### config.mk
export PLATFORM = ihp-sg13g2
export DESIGN_NAME = imm_extend_pipe
export DESIGN_NICKNAME = d
export VERILOG_FILES = /design/src/rtl/imm_pkg.sv /design/src/rtl/ext_pipe_stage.sv /design/src/rtl/imm_extend_pipe.sv
export SDC_FILE = /design/constraint.sdc
export NUM_CORES = 1
export LEC_CHECK = 0
export ABC_AREA = 1
export BUFFER_PORTS_ARGS = -buffer_cell sg13g2_buf_2
export CAP_MARGIN = 15
export CORE_ASPECT_RATIO = 0.75
export CORE_MARGIN = 20
export CORE_UTILIZATION = 53
export DETAILED_ROUTE_END_ITERATION = 7
export PLACE_DENSITY = 0.84
export SLEW_MARGIN = 0
export SYNTH_ARGS = -nofsm -noshare
export SYNTH_HDL_FRONTEND = slang
export SYNTH_SLANG_ARGS = --single-unit
### constraint.sdc
create_clock -name clk -period 1.1 [get_ports clk]
set_clock_uncertainty 0.1 [all_clocks]
set_input_delay 0.055 -clock clk [delete_from_list [all_inputs] [get_ports clk]]
set_output_delay 0.055 -clock clk [all_outputs]
set_load 0.02 [all_outputs]
### src/rtl/imm_pkg.sv
// Shared definitions for the immediate-extension pipeline: mode encoding and rotate field width.
package imm_pkg;

  typedef enum logic [2:0] {
    IMM_DP   = 3'd0,
    IMM_MEM  = 3'd1,
    IMM_BR   = 3'd2,
    IMM_HALF = 3'd3,
    IMM_ZERO = 3'd4
  } imm_src_e;

  localparam int ROT_W = 4;
  localparam int SRC_W = 3;

endpackage

### src/rtl/ext_pipe_stage.sv
// One elastic pipeline slot: a valid bit plus a data register.
// Load and flush come from the surrounding pipe.
module ext_pipe_stage #(
  parameter int W = 8
) (
  input  logic         clk,
  input  logic         reset,
  input  logic         flush,
  input  logic         load,
  input  logic         vin,
  input  logic [W-1:0] d,
  output logic         valid,
  output logic [W-1:0] q
);

  logic         valid_q, valid_d;
  logic [W-1:0] data_q, data_d;

  // Data only captures real entries; flush clears the valid bit and leaves data stale.
  always_comb begin
    valid_d = valid_q;
    data_d  = data_q;
    if (load) begin
      valid_d = vin;
      if (vin) data_d = d;
    end
    if (flush) valid_d = 1'b0;
  end

  always_ff @(posedge clk or negedge reset) begin
    if (!reset) begin
      valid_q <= 1'b0;
      data_q  <= '0;
    end else begin
      valid_q <= valid_d;
      data_q  <= data_d;
    end
  end

  assign valid = valid_q;
  assign q     = data_q;

endmodule

### src/rtl/imm_extend_pipe.sv
// Pipelined immediate extension for decode->execute: field select in S1, rotate and final mux in S2,
// optional pure-delay S3. Elastic valid/ready with a pass-through tag.
module imm_extend_pipe
  import imm_pkg::*;
#(
  parameter int WIDTH  = 32,
  parameter int IMM_W  = 24,
  parameter int STAGES = 2,
  parameter int TAG_W  = 4
) (
  input  logic             clk,
  input  logic             reset,
  input  logic             flush,
  input  logic             in_valid,
  output logic             in_ready,
  input  logic [IMM_W-1:0] imm,
  input  imm_src_e         imm_src,
  input  logic             carry_in,
  input  logic [TAG_W-1:0] in_tag,
  output logic             out_valid,
  input  logic             out_ready,
  output logic [WIDTH-1:0] imm_ext,
  output logic             carry_out,
  output logic [TAG_W-1:0] out_tag
);

  localparam int MID_W = TAG_W + 1 + SRC_W + ROT_W + WIDTH;
  localparam int OUT_W = TAG_W + 1 + WIDTH;

  function automatic logic [WIDTH-1:0] sel_field(input logic [IMM_W-1:0] f, input imm_src_e src);
    logic [WIDTH-1:0] r;
    case (src)
      IMM_DP:   r = {{(WIDTH-8){1'b0}}, f[7:0]};
      IMM_MEM:  r = {{(WIDTH-12){1'b0}}, f[11:0]};
      IMM_BR:   r = {{(WIDTH-26){f[23]}}, f[23:0], 2'b00};
      IMM_HALF: r = {{(WIDTH-8){1'b0}}, f[11:8], f[3:0]};
      default:  r = '0;
    endcase
    return r;
  endfunction

  // Only DP rotates; rotating by 2*rot is a right rotate of the doubled word.
  function automatic logic [OUT_W-1:0] finish_op(input logic [WIDTH-1:0] field,
                                                 input logic [ROT_W-1:0] rot,
                                                 input imm_src_e         src,
                                                 input logic             cin,
                                                 input logic [TAG_W-1:0] tag);
    logic [2*WIDTH-1:0] dbl;
    logic [WIDTH-1:0]   res;
    logic               c;
    res = field;
    c   = cin;
    dbl = '0;
    if (src == IMM_DP) begin
      dbl = {field, field} >> {rot, 1'b0};
      res = dbl[WIDTH-1:0];
      if (rot != '0) c = res[WIDTH-1];
    end
    return {tag, c, res};
  endfunction

  logic [STAGES-1:0] v;
  logic [STAGES-1:0] ld;
  logic [OUT_W-1:0]  last_q;

  // Stage k loads unless it and every stage after it are full while the output is blocked.
  always_comb begin : load_chain
    logic full;
    full = 1'b1;
    ld   = '0;
    for (int k = STAGES - 1; k >= 0; k--) begin
      full  = full & v[k];
      ld[k] = ~full | out_ready;
    end
  end

  generate
    if (STAGES == 1) begin : g_one
      logic [OUT_W-1:0] one_d;
      assign one_d = finish_op(sel_field(imm, imm_src), imm[11:8], imm_src, carry_in, in_tag);
      ext_pipe_stage #(.W(OUT_W)) u_s1 (
        .clk(clk), .reset(reset), .flush(flush), .load(ld[0]), .vin(in_valid),
        .d(one_d), .valid(v[0]), .q(last_q)
      );
    end else begin : g_multi
      logic [MID_W-1:0] s1_d, s1_q;
      logic [OUT_W-1:0] s2_d, s2_q;

      assign s1_d = {in_tag, carry_in, imm_src, imm[11:8], sel_field(imm, imm_src)};
      ext_pipe_stage #(.W(MID_W)) u_s1 (
        .clk(clk), .reset(reset), .flush(flush), .load(ld[0]), .vin(in_valid),
        .d(s1_d), .valid(v[0]), .q(s1_q)
      );

      assign s2_d = finish_op(s1_q[WIDTH-1:0],
                              s1_q[WIDTH +: ROT_W],
                              imm_src_e'(s1_q[WIDTH+ROT_W +: SRC_W]),
                              s1_q[WIDTH+ROT_W+SRC_W],
                              s1_q[MID_W-1 -: TAG_W]);
      ext_pipe_stage #(.W(OUT_W)) u_s2 (
        .clk(clk), .reset(reset), .flush(flush), .load(ld[1]), .vin(v[0]),
        .d(s2_d), .valid(v[1]), .q(s2_q)
      );

      if (STAGES == 3) begin : g_delay
        ext_pipe_stage #(.W(OUT_W)) u_s3 (
          .clk(clk), .reset(reset), .flush(flush), .load(ld[2]), .vin(v[1]),
          .d(s2_q), .valid(v[2]), .q(last_q)
        );
      end else begin : g_nodelay
        assign last_q = s2_q;
      end
    end
  endgenerate

  assign in_ready                       = ld[0];
  assign out_valid                      = v[STAGES-1];
  assign {out_tag, carry_out, imm_ext}  = last_q;

endmodule

### ihp-sg13g2_excerpts/config.mk
# From ihp-sg13g2/config.mk (excerpt)
# The design's config.mk overrides what is set with ?=.
export DONT_USE_CELLS += \
sg13g2_lgcp_1 \
sg13g2_sighold \
sg13g2_slgcp_1 \
sg13g2_dfrbp_2
export MIN_ROUTING_LAYER    ?= Metal2
export MAX_ROUTING_LAYER    ?= Metal5
### ihp-sg13g2_excerpts/tech.lef
# From ihp-sg13g2/lef/sg13g2_tech.lef (excerpt)
LAYER Metal1
  TYPE ROUTING ;
  DIRECTION HORIZONTAL ;
  PITCH 0.42 ;
  WIDTH 0.16 ;
END Metal1
LAYER Metal2
  TYPE ROUTING ;
  DIRECTION VERTICAL ;
  PITCH 0.48 ;
  WIDTH 0.20 ;
END Metal2
LAYER Metal3
  TYPE ROUTING ;
  DIRECTION HORIZONTAL ;
  PITCH 0.42 ;
  WIDTH 0.20 ;
END Metal3
LAYER Metal4
  TYPE ROUTING ;
  DIRECTION VERTICAL ;
  PITCH 0.48 ;
  WIDTH 0.20 ;
END Metal4
LAYER Metal5
  TYPE ROUTING ;
  DIRECTION HORIZONTAL ;
  PITCH 0.42 ;
  WIDTH 0.20 ;
END Metal5
# From ihp-sg13g2/lef/sg13g2_stdcell.lef (excerpt)
SITE CoreSite
  CLASS CORE ;
  SIZE 0.48 BY 3.78 ;
END CoreSite
### ihp-sg13g2_excerpts/setRC.tcl
# From ihp-sg13g2/setRC.tcl (excerpt)
# Resistance in kohm and capacitance in pF, per um of wire. Final timing uses extracted values instead.
set_layer_rc -layer Metal2 -resistance 2.53519E-03 -capacitance 1.69121E-04
set_layer_rc -layer Metal3 -resistance 1.54329E-03 -capacitance 1.82832E-04
set_layer_rc -layer Metal4 -resistance 6.31424E-04 -capacitance 1.66454E-04
set_layer_rc -layer Metal5 -resistance 6.84051E-04 -capacitance 8.57431E-05
set_wire_rc -signal -resistance 2.07259E-03 -capacitance 1.73072E-04
set_wire_rc -clock -resistance 2.48603E-03 -capacitance 1.44812E-04
### ihp-sg13g2_excerpts/cells.lib
/* An excerpt, not the whole library; the values are those that the flow read. It holds, for a
   selection of cell families, the type with the most total area after synthesis of run 1. Some
   cells of the worst setup path after layout of run 1 are included. Some of that path's arcs have
   their delay table, with only the index points near the path's slews and loads. Further tables are
   examples, with their first few index points only. Everything else is left out. */
/* ihp-sg13g2/lib/sg13g2_stdcell_typ_1p20V_25C.lib */
library (sg13g2_stdcell_typ_1p20V_25C) {
  delay_model : table_lookup;
  capacitive_load_unit (1,pf);
  leakage_power_unit : "1pW";
  time_unit : "1ns";
  voltage_unit : "1V";
  input_threshold_pct_fall : 50;
  input_threshold_pct_rise : 50;
  nom_temperature : 25;
  nom_voltage : 1.2;
  output_threshold_pct_fall : 50;
  output_threshold_pct_rise : 50;
  slew_lower_threshold_pct_fall : 20;
  slew_lower_threshold_pct_rise : 20;
  slew_upper_threshold_pct_fall : 80;
  slew_upper_threshold_pct_rise : 80;
  operating_conditions (sg13g2_stdcell_typ_1p20V_25C) {
    process : 1;
    temperature : 25;
    voltage : 1.2;
  }
  power_lut_template (POWER_7x7ds1) {
    variable_1 : input_transition_time;
    variable_2 : total_output_net_capacitance;
  }
  lu_table_template (TIMING_DELAY_7x7ds1) {
    variable_1 : input_net_transition;
    variable_2 : total_output_net_capacitance;
  }
  power_lut_template (passive_POWER_7x1ds1) {
    variable_1 : input_transition_time;
  }
  cell (sg13g2_a21oi_1) {
    area : 9.072;
    cell_leakage_power : 114.477;
    pin (Y) {
      direction : "output";
      function : "!((A1*A2)+B1)";
      timing () {
        related_pin : "A1";
        timing_sense : negative_unate;
        timing_type : combinational;
        cell_rise (TIMING_DELAY_7x7ds1) {
          index_1 ("0.0186, 0.0966, 0.174");
          index_2 ("0.001, 0.0234");
          values ( \
            "0.0469102, 0.178703", \
            "0.0726478, 0.211162", \
            "0.0867366, 0.238452" \
          );
        }
      }
    }
    pin (A1) {
      direction : "input";
      capacitance : 0.00301392;
    }
    pin (A2) {
      direction : "input";
      capacitance : 0.00304949;
    }
    pin (B1) {
      direction : "input";
      capacitance : 0.00287829;
    }
  }
  cell (sg13g2_buf_1) {
    area : 7.2576;
    pin (X) {
      direction : "output";
      function : "A";
      timing () {
        related_pin : "A";
        timing_sense : positive_unate;
        timing_type : combinational;
        cell_rise (TIMING_DELAY_7x7ds1) {
          index_1 ("0.0186, 0.0966");
          index_2 ("0.001, 0.0234");
          values ( \
            "0.0497009, 0.115315", \
            "0.0829743, 0.149228" \
          );
        }
      }
    }
    pin (A) {
      direction : "input";
      capacitance : 0.00226339;
    }
  }
  cell (sg13g2_dfrbpq_1) {
    area : 48.9888;
    cell_leakage_power : 510.516;
    pin (Q) {
      direction : "output";
      function : "IQ";
    }
    pin (CLK) {
      direction : "input";
      capacitance : 0.00276968;
      internal_power () {
        rise_power (passive_POWER_7x1ds1) {
          index_1 ("0.0186, 0.0966, 0.174");
          values ( \
            "0.0110468, 0.0106605, 0.0106869" \
          );
        }
      }
    }
    pin (D) {
      direction : "input";
      capacitance : 0.00141962;
    }
    pin (RESET_B) {
      direction : "input";
      capacitance : 0.00508666;
    }
    ff (IQ,IQN) {
      clear : "RESET_B'";
      clocked_on : "CLK";
      next_state : "D";
    }
  }
  cell (sg13g2_dfrbpq_2) {
    area : 50.8032;
    pin (Q) {
      direction : "output";
      function : "IQ";
      timing () {
        related_pin : "CLK";
        timing_sense : non_unate;
        timing_type : rising_edge;
        cell_fall (TIMING_DELAY_7x7ds1) {
          index_1 ("0.0186, 0.0966");
          index_2 ("0.001, 0.0468");
          values ( \
            "0.166796, 0.229169", \
            "0.204373, 0.266674" \
          );
        }
      }
    }
    pin (CLK) {
      direction : "input";
      capacitance : 0.00277906;
    }
    pin (D) {
      direction : "input";
      capacitance : 0.00142328;
    }
    pin (RESET_B) {
      direction : "input";
      capacitance : 0.00513072;
    }
    ff (IQ,IQN) {
      clear : "RESET_B'";
      clocked_on : "CLK";
      next_state : "D";
    }
  }
  cell (sg13g2_inv_16) {
    area : 34.4736;
    pin (Y) {
      direction : "output";
      function : "!(A)";
      timing () {
        related_pin : "A";
        timing_sense : negative_unate;
        timing_type : combinational;
        cell_rise (TIMING_DELAY_7x7ds1) {
          index_1 ("0.0186, 0.0966");
          index_2 ("0.001, 0.3744");
          values ( \
            "0.0190126, 0.0883984", \
            "0.0333817, 0.130561" \
          );
        }
      }
    }
    pin (A) {
      direction : "input";
      capacitance : 0.0435406;
    }
  }
  cell (sg13g2_nand2_2) {
    area : 10.8864;
    pin (Y) {
      direction : "output";
      function : "!(A*B)";
      timing () {
        related_pin : "A";
        timing_sense : negative_unate;
        timing_type : combinational;
        cell_fall (TIMING_DELAY_7x7ds1) {
          index_1 ("0.0186, 0.0966");
          index_2 ("0.001, 0.0468, 0.078");
          values ( \
            "0.027759, 0.128487, 0.194985", \
            "0.0486642, 0.169885, 0.237191" \
          );
        }
      }
    }
    pin (A) {
      direction : "input";
      capacitance : 0.00559162;
    }
    pin (B) {
      direction : "input";
      capacitance : 0.00571313;
    }
  }
  cell (sg13g2_nand3_1) {
    area : 9.072;
    cell_leakage_power : 87.1848;
    pin (Y) {
      direction : "output";
      function : "!(A*B*C)";
      internal_power () {
        related_pin : "C";
        rise_power (POWER_7x7ds1) {
          index_1 ("0.0186, 0.0966");
          index_2 ("0.001, 0.0234, 0.039");
          values ( \
            "0.00232837, 0.00234017, 0.00230095", \
            "0.00211818, 0.00223454, 0.0022288" \
          );
        }
      }
    }
    pin (A) {
      direction : "input";
      capacitance : 0.00287977;
    }
    pin (B) {
      direction : "input";
      capacitance : 0.00300949;
    }
    pin (C) {
      direction : "input";
      capacitance : 0.00297917;
    }
  }
  cell (sg13g2_nor2_1) {
    area : 7.2576;
    cell_leakage_power : 82.9235;
    pin (Y) {
      direction : "output";
      function : "!(A+B)";
    }
    pin (A) {
      direction : "input";
      capacitance : 0.00304068;
    }
    pin (B) {
      direction : "input";
      capacitance : 0.00291906;
    }
  }
}
## The excerpt's cells in the synthesized netlist of run 1

Instances and area:

| cell type | number | area (um2) |
|---|---|---|
| dfrbpq_1 | 77 | 3772.1 |
| nand3_1 | 203 | 1841.6 |
| a21oi_1 | 68 | 616.9 |
| nand2_2 | 48 | 522.5 |
| nor2_1 | 44 | 319.3 |
| buf_1 | 1 | 7.3 |
| other types (18) | 212 | 2176.8 |
| all cells | 653 | 9256.6 |

## Slew, load and delay along the final worst setup path of run 1

Loads are pin plus wire capacitance. Wire resistance can move a delay away from a plain table lookup.

- Path type: register -> register
- Launch clock arrival: 0.2942 ns

Arcs:

| cell type | pins | edges | wire delay to the input (ns) | slew at the input (ns) | fanout | load capacitance (pF) | arc delay (ns) | output arrival (ns) |
|---|---|---|---|---|---|---|---|---|
| dfrbpq_2 | CLK to Q | rise to fall | 0.0000 | 0.0286 | 2 | 0.0198 | 0.1972 | 0.4915 |
| buf_8 | A to X | fall to fall | 0.0001 | 0.0430 | 7 | 0.0780 | 0.1013 | 0.5929 |
| inv_16 | A to Y | fall to rise | 0.0016 | 0.0441 | 8 | 0.0758 | 0.0386 | 0.6330 |
| buf_8 | A to X | rise to rise | 0.0015 | 0.0315 | 2 | 0.0182 | 0.0688 | 0.7033 |
| nand2_2 | A to Y | rise to fall | 0.0003 | 0.0229 | 2 | 0.0162 | 0.0626 | 0.7663 |
| nand3_1 | A to Y | fall to rise | 0.0002 | 0.0660 | 2 | 0.0137 | 0.0826 | 0.8491 |
| buf_1 | A to X | rise to rise | 0.0002 | 0.0775 | 1 | 0.0056 | 0.0884 | 0.9376 |
| nand3_1 | B to Y | rise to fall | 0.0000 | 0.0339 | 2 | 0.0139 | 0.1373 | 1.0750 |
| nand3_1 | A to Y | fall to rise | 0.0002 | 0.1378 | 1 | 0.0064 | 0.0784 | 1.1536 |
| nand3_1 | A to Y | rise to fall | 0.0001 | 0.0604 | 1 | 0.0150 | 0.1462 | 1.2998 |
| a21oi_1 | A1 to Y | fall to rise | 0.0004 | 0.1454 | 1 | 0.0023 | 0.0900 | 1.3902 |

- Arrival: 1.3903 ns
- Required time: 1.1769 ns
- Setup slack: -0.2134 ns

==> key figures, run 1 <==
Die
  – Area of the core: 16700 sq um
  – IO Count: 76
  – Initial Util: 55.5%
  – Row cnt: 29
  – Floorplan die height: 154 microns
  – Number of well taps: 0
  – Die W: 193 microns
  – Die ar.: 29700 sq um

Setup path
  – Worst Setup EP: g_multi.u_s2.q[23]$_DFFE_PN0P_
  – CP startpoint kind: flop
  – Worst EP arrival: 1.39 ns
  – Worst setup startpoint: g_multi.u_s1.q[32]$_DFFE_PN0P_
  – R2R cell count: 10
  – Worst r2r src: g_multi.u_s1.q[32]$_DFFE_PN0P_
  – Kind of critical path: flop to flop
  – Crit Path Max Fanout: 8
  – Reg-to-reg critical path endpoint: g_multi.u_s2.q[23]$_DFFE_PN0P_
  – Setup slack, reg-to-reg: -0.21 ns
  – Element type at the critical path end: flop
  – Req. time, crit path: 1.18 ns

Finish
  – Final core occ: 74.6%
  – P&R area growth vs syn: 34.4%
  – Final non-filler cell total: 901
  – Share of layout cells above drive strength 1: 29.5%
  – Fin nets: 937
  – Ant. Diodes: 0

Place
  – RePlAce Congestion: 0.625
  – DP Wirelength: 18700 microns
  – PortBufs: 75
  – Dpl ws: -0.134 ns
  – Cell Count Post-Placement: 823

Yosys
  – Simple-gate share of the synthesized area: 35.2%
  – Post-Synthesis Cells: 653
  – Distinct cell type count after synthesis: 24
  – Synth Net Count: 690
  – Sequential area share after synthesis: 40.8%
  – Most common library cells after synthesis: nand3_1 (203), dfrbpq_1 (77), nand2_1 (69)
  – Area share of the largest cell type after synthesis: 40.8%
  – Most common cell in the netlist: nand3_1
  – XOR/XNOR share of the synthesized area: 0%
  – Post-synthesis compound-gate area fraction: 11.9%
  – Syn avg cell area: 14.2 sq um
  – Ys Warns: 1
  – Ys flop type: dfrbpq_1
  – Synth area leaders: dfrbpq_1 (41%), nand3_1 (20%), a21oi_1 (6.7%), nand2_2 (5.6%), nand2_1 (5.4%)
  – Main combinational cell family by area after synthesis: simple AND/OR/NAND/NOR gates
  – Mux contribution to synthesized area: 0.588%
  – Synthesized cell area: 9260 sq um
  – FF+latch count, synth: 77
  – Leading area contributor after synthesis: dfrbpq_1

Pwr
  – Pint: 7.21 mW
  – Peak VDD IR: 15.1 mV
  – Sequential Power Share: 46.0%
  – Power per Cell Area: 761 nW/um^2
  – LEAKAGE: 388 nW
  – Clk pwr share: 33.0%
  – Switching power: 2.25 mW
  – Comb power frac: 21.0%
  – Switching share of power: 23.8%

Clocking
  – CTS max path bufs: 2
  – Clock sink count: 77
  – CTS buffer count: 17
  – Htree depth: 4
  – Clock tree from TritonCTS: done
  – CTS clk-pin slew, worst paths: 0.03 ns
  – Worst-Skew Late Latency: 0.29 ns
  – Root Buffer: buf_8

Min path
  – WHS Path Cells: 3
  – HP Class: input pin to flop

Global routing
  – Largest net degree at the start of global routing: 17
  – Initial antenna violation count: 0
  – GRT overflow: 0
  – Gr usage total: 11.2%
  – Global-route wire length before repair: 38100 microns
  – Vias in the first global route: 5727

Routing
  – Routed vias/inst: 6.62
  – Drt pass-1 iters: 5
  – Final WL: 26100 microns
  – WL/cell: 28.9 microns
  – Drt first-iter violations: 714
  – Via count: 5961
  – Post-route ant nets: 0
  – DRC: 0

Job
  – Max-Cap Viols: 0

Timing
  – Count of final setup violators: 37
  – Min Tclk post-route: 1.31 ns
  – Slew Limit Headroom: 90.8%
  – Fin. max-slew vios: 0
  – RSZ-0062 raised after global routing: true
  – Crit share post-route: 119%
  – Worst Tran Pin Value: 0.231 ns
  – Max-fanout violation count: 1
  – Fmax: 0.761 GHz
  – Final setup margin: -0.213 ns
  – Aggregate negative setup slack: -3.64 ns
  – Hold Vio Cnt, Final: 0

Run status
  – Status: finished with violations
  – Failing checks: fanout limit, setup timing
[per-layer routing]
layer | global-route usage (%) | vias to the layer above | part of all wire [%] | wire (microns)
Metal3 | 19.6 | 439 | 46 | 12100
Metal1 | - | 2799 | - | -
Metal4 | 0.466 | 31 | 8.3 | 2160
Metal2 | 25.4 | 2692 | 44 | 11600
Metal5 | 0 | - | 0.89 | 232
[flip-flops by register name, summed over array words and instances, names as in the netlist]
register	flops
g_multi.u_s2.q	37
g_multi.u_s2.valid	1
g_multi.u_s1.q	38
g_multi.u_s1.valid	1
[cell families (layout without fill, tap and decap cells)]
kind of cell / after synthesis / count (layout)
and+or+nand+nor: 371 / 371
AOI/OAI and AO/OA: 114 / 114
DFF: 77 / 77
muxes: 3 / 3
buffers and inverters: 88 / 336
[stage by stage]
| step | power, mW | hold WS (ns) | cell area (sq um) |
|---|---|---|---|
| 2_1_floorplan | 5.41 | 0.00772 | 9260 |
| 6_report | 9.47 | 0.156 | 12400 |
| 5_1_grt | 9.76 | 0.160 | 12400 |
| 4_1_cts | 9.34 | 0.145 | 12000 |
| 3_3_place_gp | 6.02 | 0.0751 | 10500 |
| 3_5_place_dp | 6.07 | 0.0808 | 10500 |
[how the worst min path moves through the flow]
| stage | slack (ns) | startpoint | to |
|---|---|---|---|
| CTS | 0.15 | flush | g_multi.u_s2.valid$_DFFE_PN0P_ |
| global placement | 0.08 | flush | g_multi.u_s1.valid$_DFFE_PN0P_ |
| floorplan | 0.008 | flush | g_multi.u_s1.valid$_DFFE_PN0P_ |
| detailed placement | 0.08 | flush | g_multi.u_s1.valid$_DFFE_PN0P_ |
| finish | 0.16 | flush | g_multi.u_s2.valid$_DFFE_PN0P_ |
| global route | 0.16 | flush | g_multi.u_s2.valid$_DFFE_PN0P_ |
[power groups by stage]
| stage | clock network, mW | logic (mW) | registers, mW |
|---|---|---|---|
| 2_1_floorplan | 0 | 0.940 | 4.47 |
| 3_3_place_gp | 0 | 1.66 | 4.36 |
| 3_5_place_dp | 0 | 1.70 | 4.37 |
| 4_1_cts | 3.15 | 1.84 | 4.35 |
| 5_1_grt | 3.25 | 2.13 | 4.38 |
| 6_report | 3.13 | 1.98 | 4.36 |
[cell usage in the layout, fill, tap and decap left out]
cell	netlist	final
nand2_2	48	78
dlygate4sd3_1	0	37
mux2_1	3	3
buf_1	1	93
inv_4	3	3
a221oi_1	1	1
dfrbpq_1	77	74
nor2_2	3	4
buf_4	13	8
a21o_1	2	2
dfrbpq_2	0	3
a22oi_1	12	12
buf_8	12	28
inv_1	34	36
nor3_1	3	3
a21oi_1	68	63
nand3_1	203	203
o21ai_1	25	25
inv_2	2	3
nor2_1	44	43
nand2_1	69	39
nor4_1	1	1
a21oi_2	6	11
buf_2	18	110
inv_16	0	1
buf_16	4	17
[cell type report]
cell class / count / area, sq um
clock buffer: 17 / 749
clock inverter: 3 / 16.3
fill: 674 / 4240
inverter: 40 / 269
multi-input combinational: 488 / 4550
sequential: 77 / 3780
timing repair buffer: 276 / 3080
[worst max-delay path: stages, from the launching register on]
cell,delay (ns)
dfrbpq_2,0.20
buf_8,0.10
inv_16,0.04
buf_8,0.07
nand2_2,0.06
nand3_1,0.08
buf_1,0.09
nand3_1,0.14
nand3_1,0.08
nand3_1,0.15
a21oi_1,0.09
[timing repair]
action / CTS / global route
setup buffers: 4 / 17
hold buffers: 37 / 2
pin swaps: 34 / 48
hold endpoints to repair: 41 / 3
gates resized for setup: 24 / 58
setup endpoints to repair: 33 / 73
Power figures use the tool's default switching activity.
==> run 2, diff against run 1 <==
--- a/config.mk
+++ b/config.mk
@@ -6,13 +6,13 @@
 export NUM_CORES = 1
 export LEC_CHECK = 0
 export ABC_AREA = 1
-export BUFFER_PORTS_ARGS = -buffer_cell sg13g2_buf_2
-export CAP_MARGIN = 15
+export CAP_MARGIN = 10
 export CORE_ASPECT_RATIO = 0.75
 export CORE_MARGIN = 20
-export CORE_UTILIZATION = 53
+export CORE_UTILIZATION = 55
 export DETAILED_ROUTE_END_ITERATION = 7
-export PLACE_DENSITY = 0.84
+export DONT_BUFFER_PORTS = 1
+export PLACE_DENSITY = 0.81
 export SLEW_MARGIN = 0
 export SYNTH_ARGS = -nofsm -noshare
 export SYNTH_HDL_FRONTEND = slang
==> key figures, run 2 (synthesis gave the netlist of run 1 again) <==
Run status
  – Status: finished with violations
  – Failing checks: hold timing, fanout limit, setup timing

Place
  – Area after DPL: 9990 sq um (-5.1%)
  – Dpl ws: -0.125 ns (+0.00900 ns)
  – Cell Count Post-Placement: 752 (-8.6%)
  – RePlAce Congestion: 0.529 (-15%)
  – PortBufs: 0 (-100%)
  – DP Wirelength: 17900 microns (-4.3%)

Setup path
  – R2R cell count: 9 (-1)
  – Levels on crit path: 9 (-1)
  – Worst EP arrival: 1.31 ns (-0.08 ns)
  – Req. time, crit path: 1.17 ns (about the same)
  – Cell Chain, Critical Path: buf_8 > buf_2 > buf_8 > nand2_2 > nand3_1 > nand3_1 > nand3_1 > nand3_1 > a21oi_1
  – Top Family by Delay on Critical Path: simple AND/OR/NAND/NOR gates
  – CP dominant cell by count: nand3_1
  – CP bufs+invs: 3 (-1)
  – Slowest stage delay, CP: 0.19 ns (about the same)
  – Crit path max-delay cell type: dfrbpq_2
  – Kind of critical path: flop to flop
  – CP startpoint kind: flop
  – Element type at the critical path end: flop
  – Crit Path Max Fanout: 8 (unchanged)

Finish
  – Fin area: 11700 sq um (-6.1%)
  – Ant. Diodes: 0 (unchanged)
  – Share of layout cells above drive strength 1: 22.0% (-7.5 points)
  – FF/Latch Area: 3780 sq um (about the same)
  – P&R area growth vs syn: 26.1%
  – Fill cells: 735 (+9.1%)
  – Number of flip-flops in the largest register: 38 (unchanged)
  – Final non-filler cell total: 817 (-9.3%)
  – Commonest non-fill, non-tap cell in the layout: nand3_1
  – Fin nets: 853 (-9.0%)
  – Footprint of the multi-input gates: 4520 sq um (-0.68%)
  – Most frequent cells in the layout: nand3_1 (203), buf_1 (92), nand2_2 (78)

Timing
  – RSZ-0062 raised after global routing: true
  – Final setup margin: -0.141 ns (+0.0723 ns)
  – Min Tclk post-route: 1.24 ns (-0.0723 ns)
  – Crit share post-route: 113% (-6.6 points)
  – Count of final setup violators: 34 (-8.1%)
  – Fmax: 0.806 GHz (+5.8%)
  – Slew Limit Headroom: 90.8% (about the same)
  – Hold Vio Cnt, Final: 77 (+77)
  – Fin Hold WS: -0.240 ns (-0.396 ns)
  – Max-fanout violation count: 1 (unchanged)
  – Fin. max-slew vios: 0 (unchanged)
  – Worst Tran Pin Value: 0.229 ns (-0.00152 ns)

Die
  – Area of the core: 16400 sq um (-1.9%)
  – Die W: 190 microns (-1.5%)
  – Row cnt: 29 (unchanged)
  – Number of well taps: 0 (unchanged)
  – Die ar.: 28900 sq um (-2.8%)
  – Initial Util: 56.6% (+1.1 points)
  – IO Count: 76 (unchanged)
  – Floorplan die height: 152 microns (-1.4%)

Global routing
  – Busiest grt layer: Metal2
  – Global-route wire length before repair: 38000 microns (-0.32%)
  – Vias in the first global route: 5587 (-2.4%)
  – GRT overflow: 0 (unchanged)
  – Initial antenna violation count: 0 (unchanged)
  – Metal2 track demand over resource: 28.7% (+3.4 points)
  – GR Util Metal4: 0.630% (+0.16 points)
  – Gr usage total: 11.4% (+0.17 points)
  – Global-route Metal3 utilization: 17.2% (-2.3 points)
  – Largest net degree at the start of global routing: 78 (+61)

Routing
  – Via count: 5812 (-2.5%)
  – DRC: 0 (unchanged)
  – Post-route ant nets: 0 (unchanged)
  – Drt first-iter violations: 571 (-20%)
  – WL/cell: 30.8 microns (+6.4%)
  – Drt pass-1 iters: 5 (unchanged)
  – Routed vias/inst: 7.11 (+7.5%)
  – Final WL: 25200 microns (-3.5%)

Clocking
  – Worst-Skew Late Latency: 0.30 ns (about the same)
  – Clock sink count: 77 (unchanged)
  – CTS Hold Bufs: 35 (-5.4%)
  – CTS max path bufs: 2 (unchanged)
  – Root Buffer: buf_8
  – Clock tree from TritonCTS: done
  – CTS buffer count: 17 (unchanged)
  – Htree depth: 4 (unchanged)
  – CTS clk-pin slew, worst paths: 0.03 ns (about the same)

Pwr
  – Peak VDD IR: 17.2 mV (+14%)
  – LEAKAGE: 396 nW (+2.2%)
  – Power per Cell Area: 790 nW/um^2 (+3.8%)

Min path
  – HP Class: input pin to async pin

Job
  – Max-Cap Viols: 0 (unchanged)
[run 2: changes by cell type in the layout (fill, tap and decap cells not counted), sizes merged]
cell | before | now
buf | 256 | 174
dlygate4sd3 | 37 | 35
[run 2: worst paths after layout]
path | end | from | slack [ns]
setup / recovery | g_multi.u_s2.q[18]$_DFFE_PN0P_ | g_multi.u_s1.q[32]$_DFFE_PN0P_ | -0.14
hold / removal | g_multi.u_s2.q[18]$_DFFE_PN0P_ | reset | -0.24
min in group clk | g_multi.u_s1.valid$_DFFE_PN0P_ | flush | 0.10
hold reg to reg | g_multi.u_s1.q[40]$_DFFE_PN0P_ | g_multi.u_s1.q[40]$_DFFE_PN0P_ | 0.19
setup reg to reg | g_multi.u_s2.q[18]$_DFFE_PN0P_ | g_multi.u_s1.q[32]$_DFFE_PN0P_ | -0.14
max in group asynchronous | g_multi.u_s1.q[40]$_DFFE_PN0P_ | reset | 1.09
[run 2: layer usage]
layer / part of all wire (%) / wire length, microns
Metal2: 47 / 11900
Metal3: 42 / 10500
Metal4: 10 / 2560
Metal5: 0.96 / 241
[run 2: timing repair]
action / CTS / global route
resized for setup: 32 / 28
setup buffers: 3 / 7
endpoints found under the hold margin: 117 / 77
setup endpoints to repair: 33 / 64
pin swaps: 43 / 50
[run 2: area by class of cell]
type                            instances  area share (%)
Inverter                               40            2.14
Multi-Input combinational cell        488            38.7
Timing Repair Buffer                  192            20.2
Clock inverter                          3           0.140
Clock buffer                           17            6.42
Sequential cell                        77            32.4
[run 2: power breakdown]
group	switching (mW)	total (mW)	internal (mW)
clock network	0.943	3.13	2.18
registers	0.349	4.54	4.19
logic	0.854	1.56	0.703
[run 2: stage by stage]
stage,power [mW],utilization (%),TNS [ns]
6_report,9.22,71.4,-2.75
5_1_grt,9.51,71.4,-4.80
4_1_cts,9.17,70.5,-1.58
3_5_place_dp,5.88,61.0,-2.33
3_3_place_gp,5.82,61.0,-0.834
2_1_floorplan,5.41,-,0
==> run 3, diff against run 2 <==
--- a/config.mk
+++ b/config.mk
@@ -12,7 +12,8 @@
 export CORE_UTILIZATION = 55
 export DETAILED_ROUTE_END_ITERATION = 7
 export DONT_BUFFER_PORTS = 1
-export PLACE_DENSITY = 0.81
+export GPL_TIMING_DRIVEN = 1
+export PLACE_DENSITY = 0.75
 export SLEW_MARGIN = 0
 export SYNTH_ARGS = -nofsm -noshare
 export SYNTH_HDL_FRONTEND = slang
==> key figures, run 3 (synthesis gave the netlist of run 1 again) <==
Die
  – Initial Util: 56.6% (unchanged)
  – Number of well taps: 0 (unchanged)
  – Die ar.: 28900 sq um (unchanged)
  – IO Count: 76 (unchanged)
  – Floorplan die height: 152 microns (unchanged)
  – Die W: 190 microns (unchanged)
  – Area of the core: 16400 sq um (unchanged)
  – Row cnt: 29 (unchanged)

Pwr
  – Power per Cell Area: 791 nW/um^2 (+0.19%)
  – Switching power: 2.17 mW (+1.2%)
  – Comb power frac: 16.8% (about the same)
  – Total Power: 9.23 mW (about the same)
  – Switching share of power: 23.5% (+0.25 points)
  – Pint: 7.06 mW (-0.23%)
  – LEAKAGE: 399 nW (+0.70%)
  – Sequential Power Share: 49.1% (about the same)
  – Peak VDD IR: 30.4 mV (+77%)
  – Clk pwr share: 34.1% (+0.2 points)

Timing
  – Worst Tran Pin Value: 0.216 ns (-0.0135 ns)
  – Slew Limit Headroom: 91.4% (+0.54 points)
  – Fin. max-slew vios: 0 (unchanged)
  – Max-fanout violation count: 1 (unchanged)
  – Hold Vio Cnt, Final: 77 (unchanged)
  – Count of final setup violators: 33 (-2.9%)
  – RSZ-0062 raised after global routing: true
  – Fmax: 0.787 GHz (-2.3%)
  – Min Tclk post-route: 1.27 ns (+0.0291 ns)
  – Crit share post-route: 115% (+2.6 points)
  – Final setup margin: -0.170 ns (-0.0291 ns)
  – Fin Hold WS: -0.240 ns (-0.000161 ns)

Setup path
  – CP bufs+invs: 3 (unchanged)
  – R2R cell count: 9 (unchanged)
  – Req. time, crit path: 1.17 ns (about the same)
  – Top Family by Delay on Critical Path: simple AND/OR/NAND/NOR gates
  – CP dominant cell by count: nand3_1
  – Crit path max-delay cell type: nand3_1
  – Crit Path Max Fanout: 7 (-1)
  – Kind of critical path: flop to flop
  – Worst r2r src: g_multi.u_s1.q[32]$_DFFE_PN0P_
  – Levels on crit path: 9 (unchanged)
  – Slowest stage delay, CP: 0.21 ns (+0.02 ns)
  – Worst EP arrival: 1.34 ns (+0.03 ns)
  – Setup slack, reg-to-reg: -0.17 ns (-0.03 ns)
  – Element type at the critical path end: flop
  – CP startpoint kind: flop
  – Reg-to-reg critical path endpoint: g_multi.u_s2.q[23]$_DFFE_PN0P_
  – Cell Chain, Critical Path: buf_8 > inv_8 > buf_8 > nand2_2 > nand3_1 > nand3_1 > nand3_1 > nand3_1 > a21oi_1

Finish
  – Fin area: 11700 sq um (about the same)
  – Fin nets: 862 (+1.1%)
  – Ant. Diodes: 0 (unchanged)
  – Commonest non-fill, non-tap cell in the layout: nand3_1
  – Most frequent cells in the layout: nand3_1 (203), buf_1 (99), dfrbpq_1 (74)
  – Number of flip-flops in the largest register: 38 (unchanged)
  – Share of layout cells above drive strength 1: 20.9% (-1.1 points)
  – P&R area growth vs syn: 26.0% (about the same)
  – Final non-filler cell total: 826 (+1.1%)

Clocking
  – Root Buffer: buf_8
  – Clock sink count: 77 (unchanged)
  – CTS max path bufs: 2 (unchanged)
  – CTS clk-pin slew, worst paths: 0.03 ns (about the same)
  – Worst-Skew Late Latency: 0.30 ns (about the same)
  – CTS Hold Bufs: 35 (unchanged)
  – CTS buffer count: 17 (unchanged)
  – Htree depth: 4 (unchanged)
  – Clock tree from TritonCTS: done

Routing
  – Drt first-iter violations: 463 (-19%)
  – Via count: 5820 (+0.14%)
  – Drt pass-1 iters: 5 (unchanged)
  – Post-route ant nets: 0 (unchanged)
  – WL/cell: 30.3 microns (-1.6%)
  – Routed vias/inst: 7.05 (-0.95%)
  – Final WL: 25000 microns (-0.50%)
  – DRC: 0 (unchanged)

Global routing
  – Largest net degree at the start of global routing: 78 (unchanged)
  – Global-route Metal3 utilization: 17.5% (+0.21 points)
  – Initial antenna violation count: 0 (unchanged)
  – Vias in the first global route: 5518 (-1.2%)
  – GR Util Metal4: 0.922% (+0.29 points)
  – GRT overflow: 0 (unchanged)
  – Gr usage total: 11.4% (+0.074 points)
  – Global-route wire length before repair: 38000 microns (unchanged)
  – Busiest grt layer: Metal2
  – Metal2 track demand over resource: 28.8% (+0.077 points)

Place
  – RePlAce Congestion: 0.573 (+8.3%)
  – PortBufs: 0 (unchanged)
  – Cell Count Post-Placement: 752 (unchanged)
  – Dpl ws: -0.145 ns (-0.0204 ns)
  – Area after DPL: 9970 sq um (-0.24%)
  – DP Wirelength: 17900 microns (about the same)

Min path
  – HP Class: input pin to async pin

Run status
  – Status: finished with violations
  – Failing checks: hold timing, fanout limit, setup timing

Job
  – Max-Cap Viols: 0 (unchanged)
[run 3: changes by cell type in the layout (fill, tap and decap cells not counted)]
cell / delta
dfrbpq_1: +2
buf_2: +3
buf_4: +3
nand2_1: +12
a21oi_1: -3
nand2_2: -12
nor3_2: +2
dfrbpq_2: -2
buf_1: +7
a21oi_2: +3
buf_16: -1
buf_8: -3
nor3_1: -2
[run 3: repair_timing]
action | 4_1_cts | 5_1_grt
resized for setup | 29 | 14
cloned | 0 | 0
endpoints found under the setup margin | 33 | 55
setup buffers | 11 | 12
pin swaps | 38 | 29
hold endpoints to repair | 117 | 77
[run 3: layout make-up]
| class | instances | area [sq um] |
|---|---|---|
| Fill cell | 728 | 4700 |
| Multi-Input combinational cell | 488 | 4510 |
| Sequential cell | 77 | 3780 |
| Timing Repair Buffer | 201 | 2370 |
| Clock buffer | 17 | 749 |
| Inverter | 40 | 250 |
| Clock inverter | 3 | 16.3 |
[run 3: how the worst max path moves through the flow]
stage	from	end	slack [ns]
after floorplan	g_multi.u_s2.valid$_DFFE_PN0P_	g_multi.u_s1.q[12]$_DFFE_PN0P_	0.003
after global placement	g_multi.u_s1.q[32]$_DFFE_PN0P_	g_multi.u_s2.q[23]$_DFFE_PN0P_	-0.07
after detailed placement	g_multi.u_s1.q[32]$_DFFE_PN0P_	g_multi.u_s2.q[23]$_DFFE_PN0P_	-0.15
after CTS	g_multi.u_s1.q[32]$_DFFE_PN0P_	g_multi.u_s2.q[23]$_DFFE_PN0P_	-0.09
after global routing	g_multi.u_s1.q[32]$_DFFE_PN0P_	g_multi.u_s2.q[23]$_DFFE_PN0P_	-0.23
final	g_multi.u_s1.q[32]$_DFFE_PN0P_	g_multi.u_s2.q[23]$_DFFE_PN0P_	-0.17
[run 3: per-layer routing]
metal,wire [microns],part of all wire (%)
Metal2,11700,47
Metal3,10600,42
Metal4,2560,10
Metal5,180,0.72
[run 3: through the flow]
stage | util [%] | TNS (ns) | hold slack [ns]
after floorplan | - | 0 | 0.00772
final | 71.3 | -3.73 | -0.240
after global routing | 71.3 | -5.84 | -0.244
after CTS | 70.3 | -1.31 | -0.236
after detailed placement | 60.9 | -2.16 | 0.0142
after global placement | 60.9 | -1.19 | 0.0134
[run 3: worst register-to-register path: stages (launching register included)]
cell and delay, ns:
dfrbpq_2 0.19, buf_8 0.09, inv_8 0.04, buf_8 0.07, nand2_2 0.05, nand3_1 0.08, nand3_1 0.13, nand3_1 0.08
nand3_1 0.21, a21oi_1 0.10
[run 3: power groups by stage]
stage	Clock (mW)	Sequential (mW)	Combinational (mW)
final	3.15	4.53	1.55
after global routing	3.29	4.58	1.66
after CTS	3.17	4.55	1.45
after detailed placement	0	4.57	1.31
after global placement	0	4.57	1.27
after floorplan	0	4.47	0.940
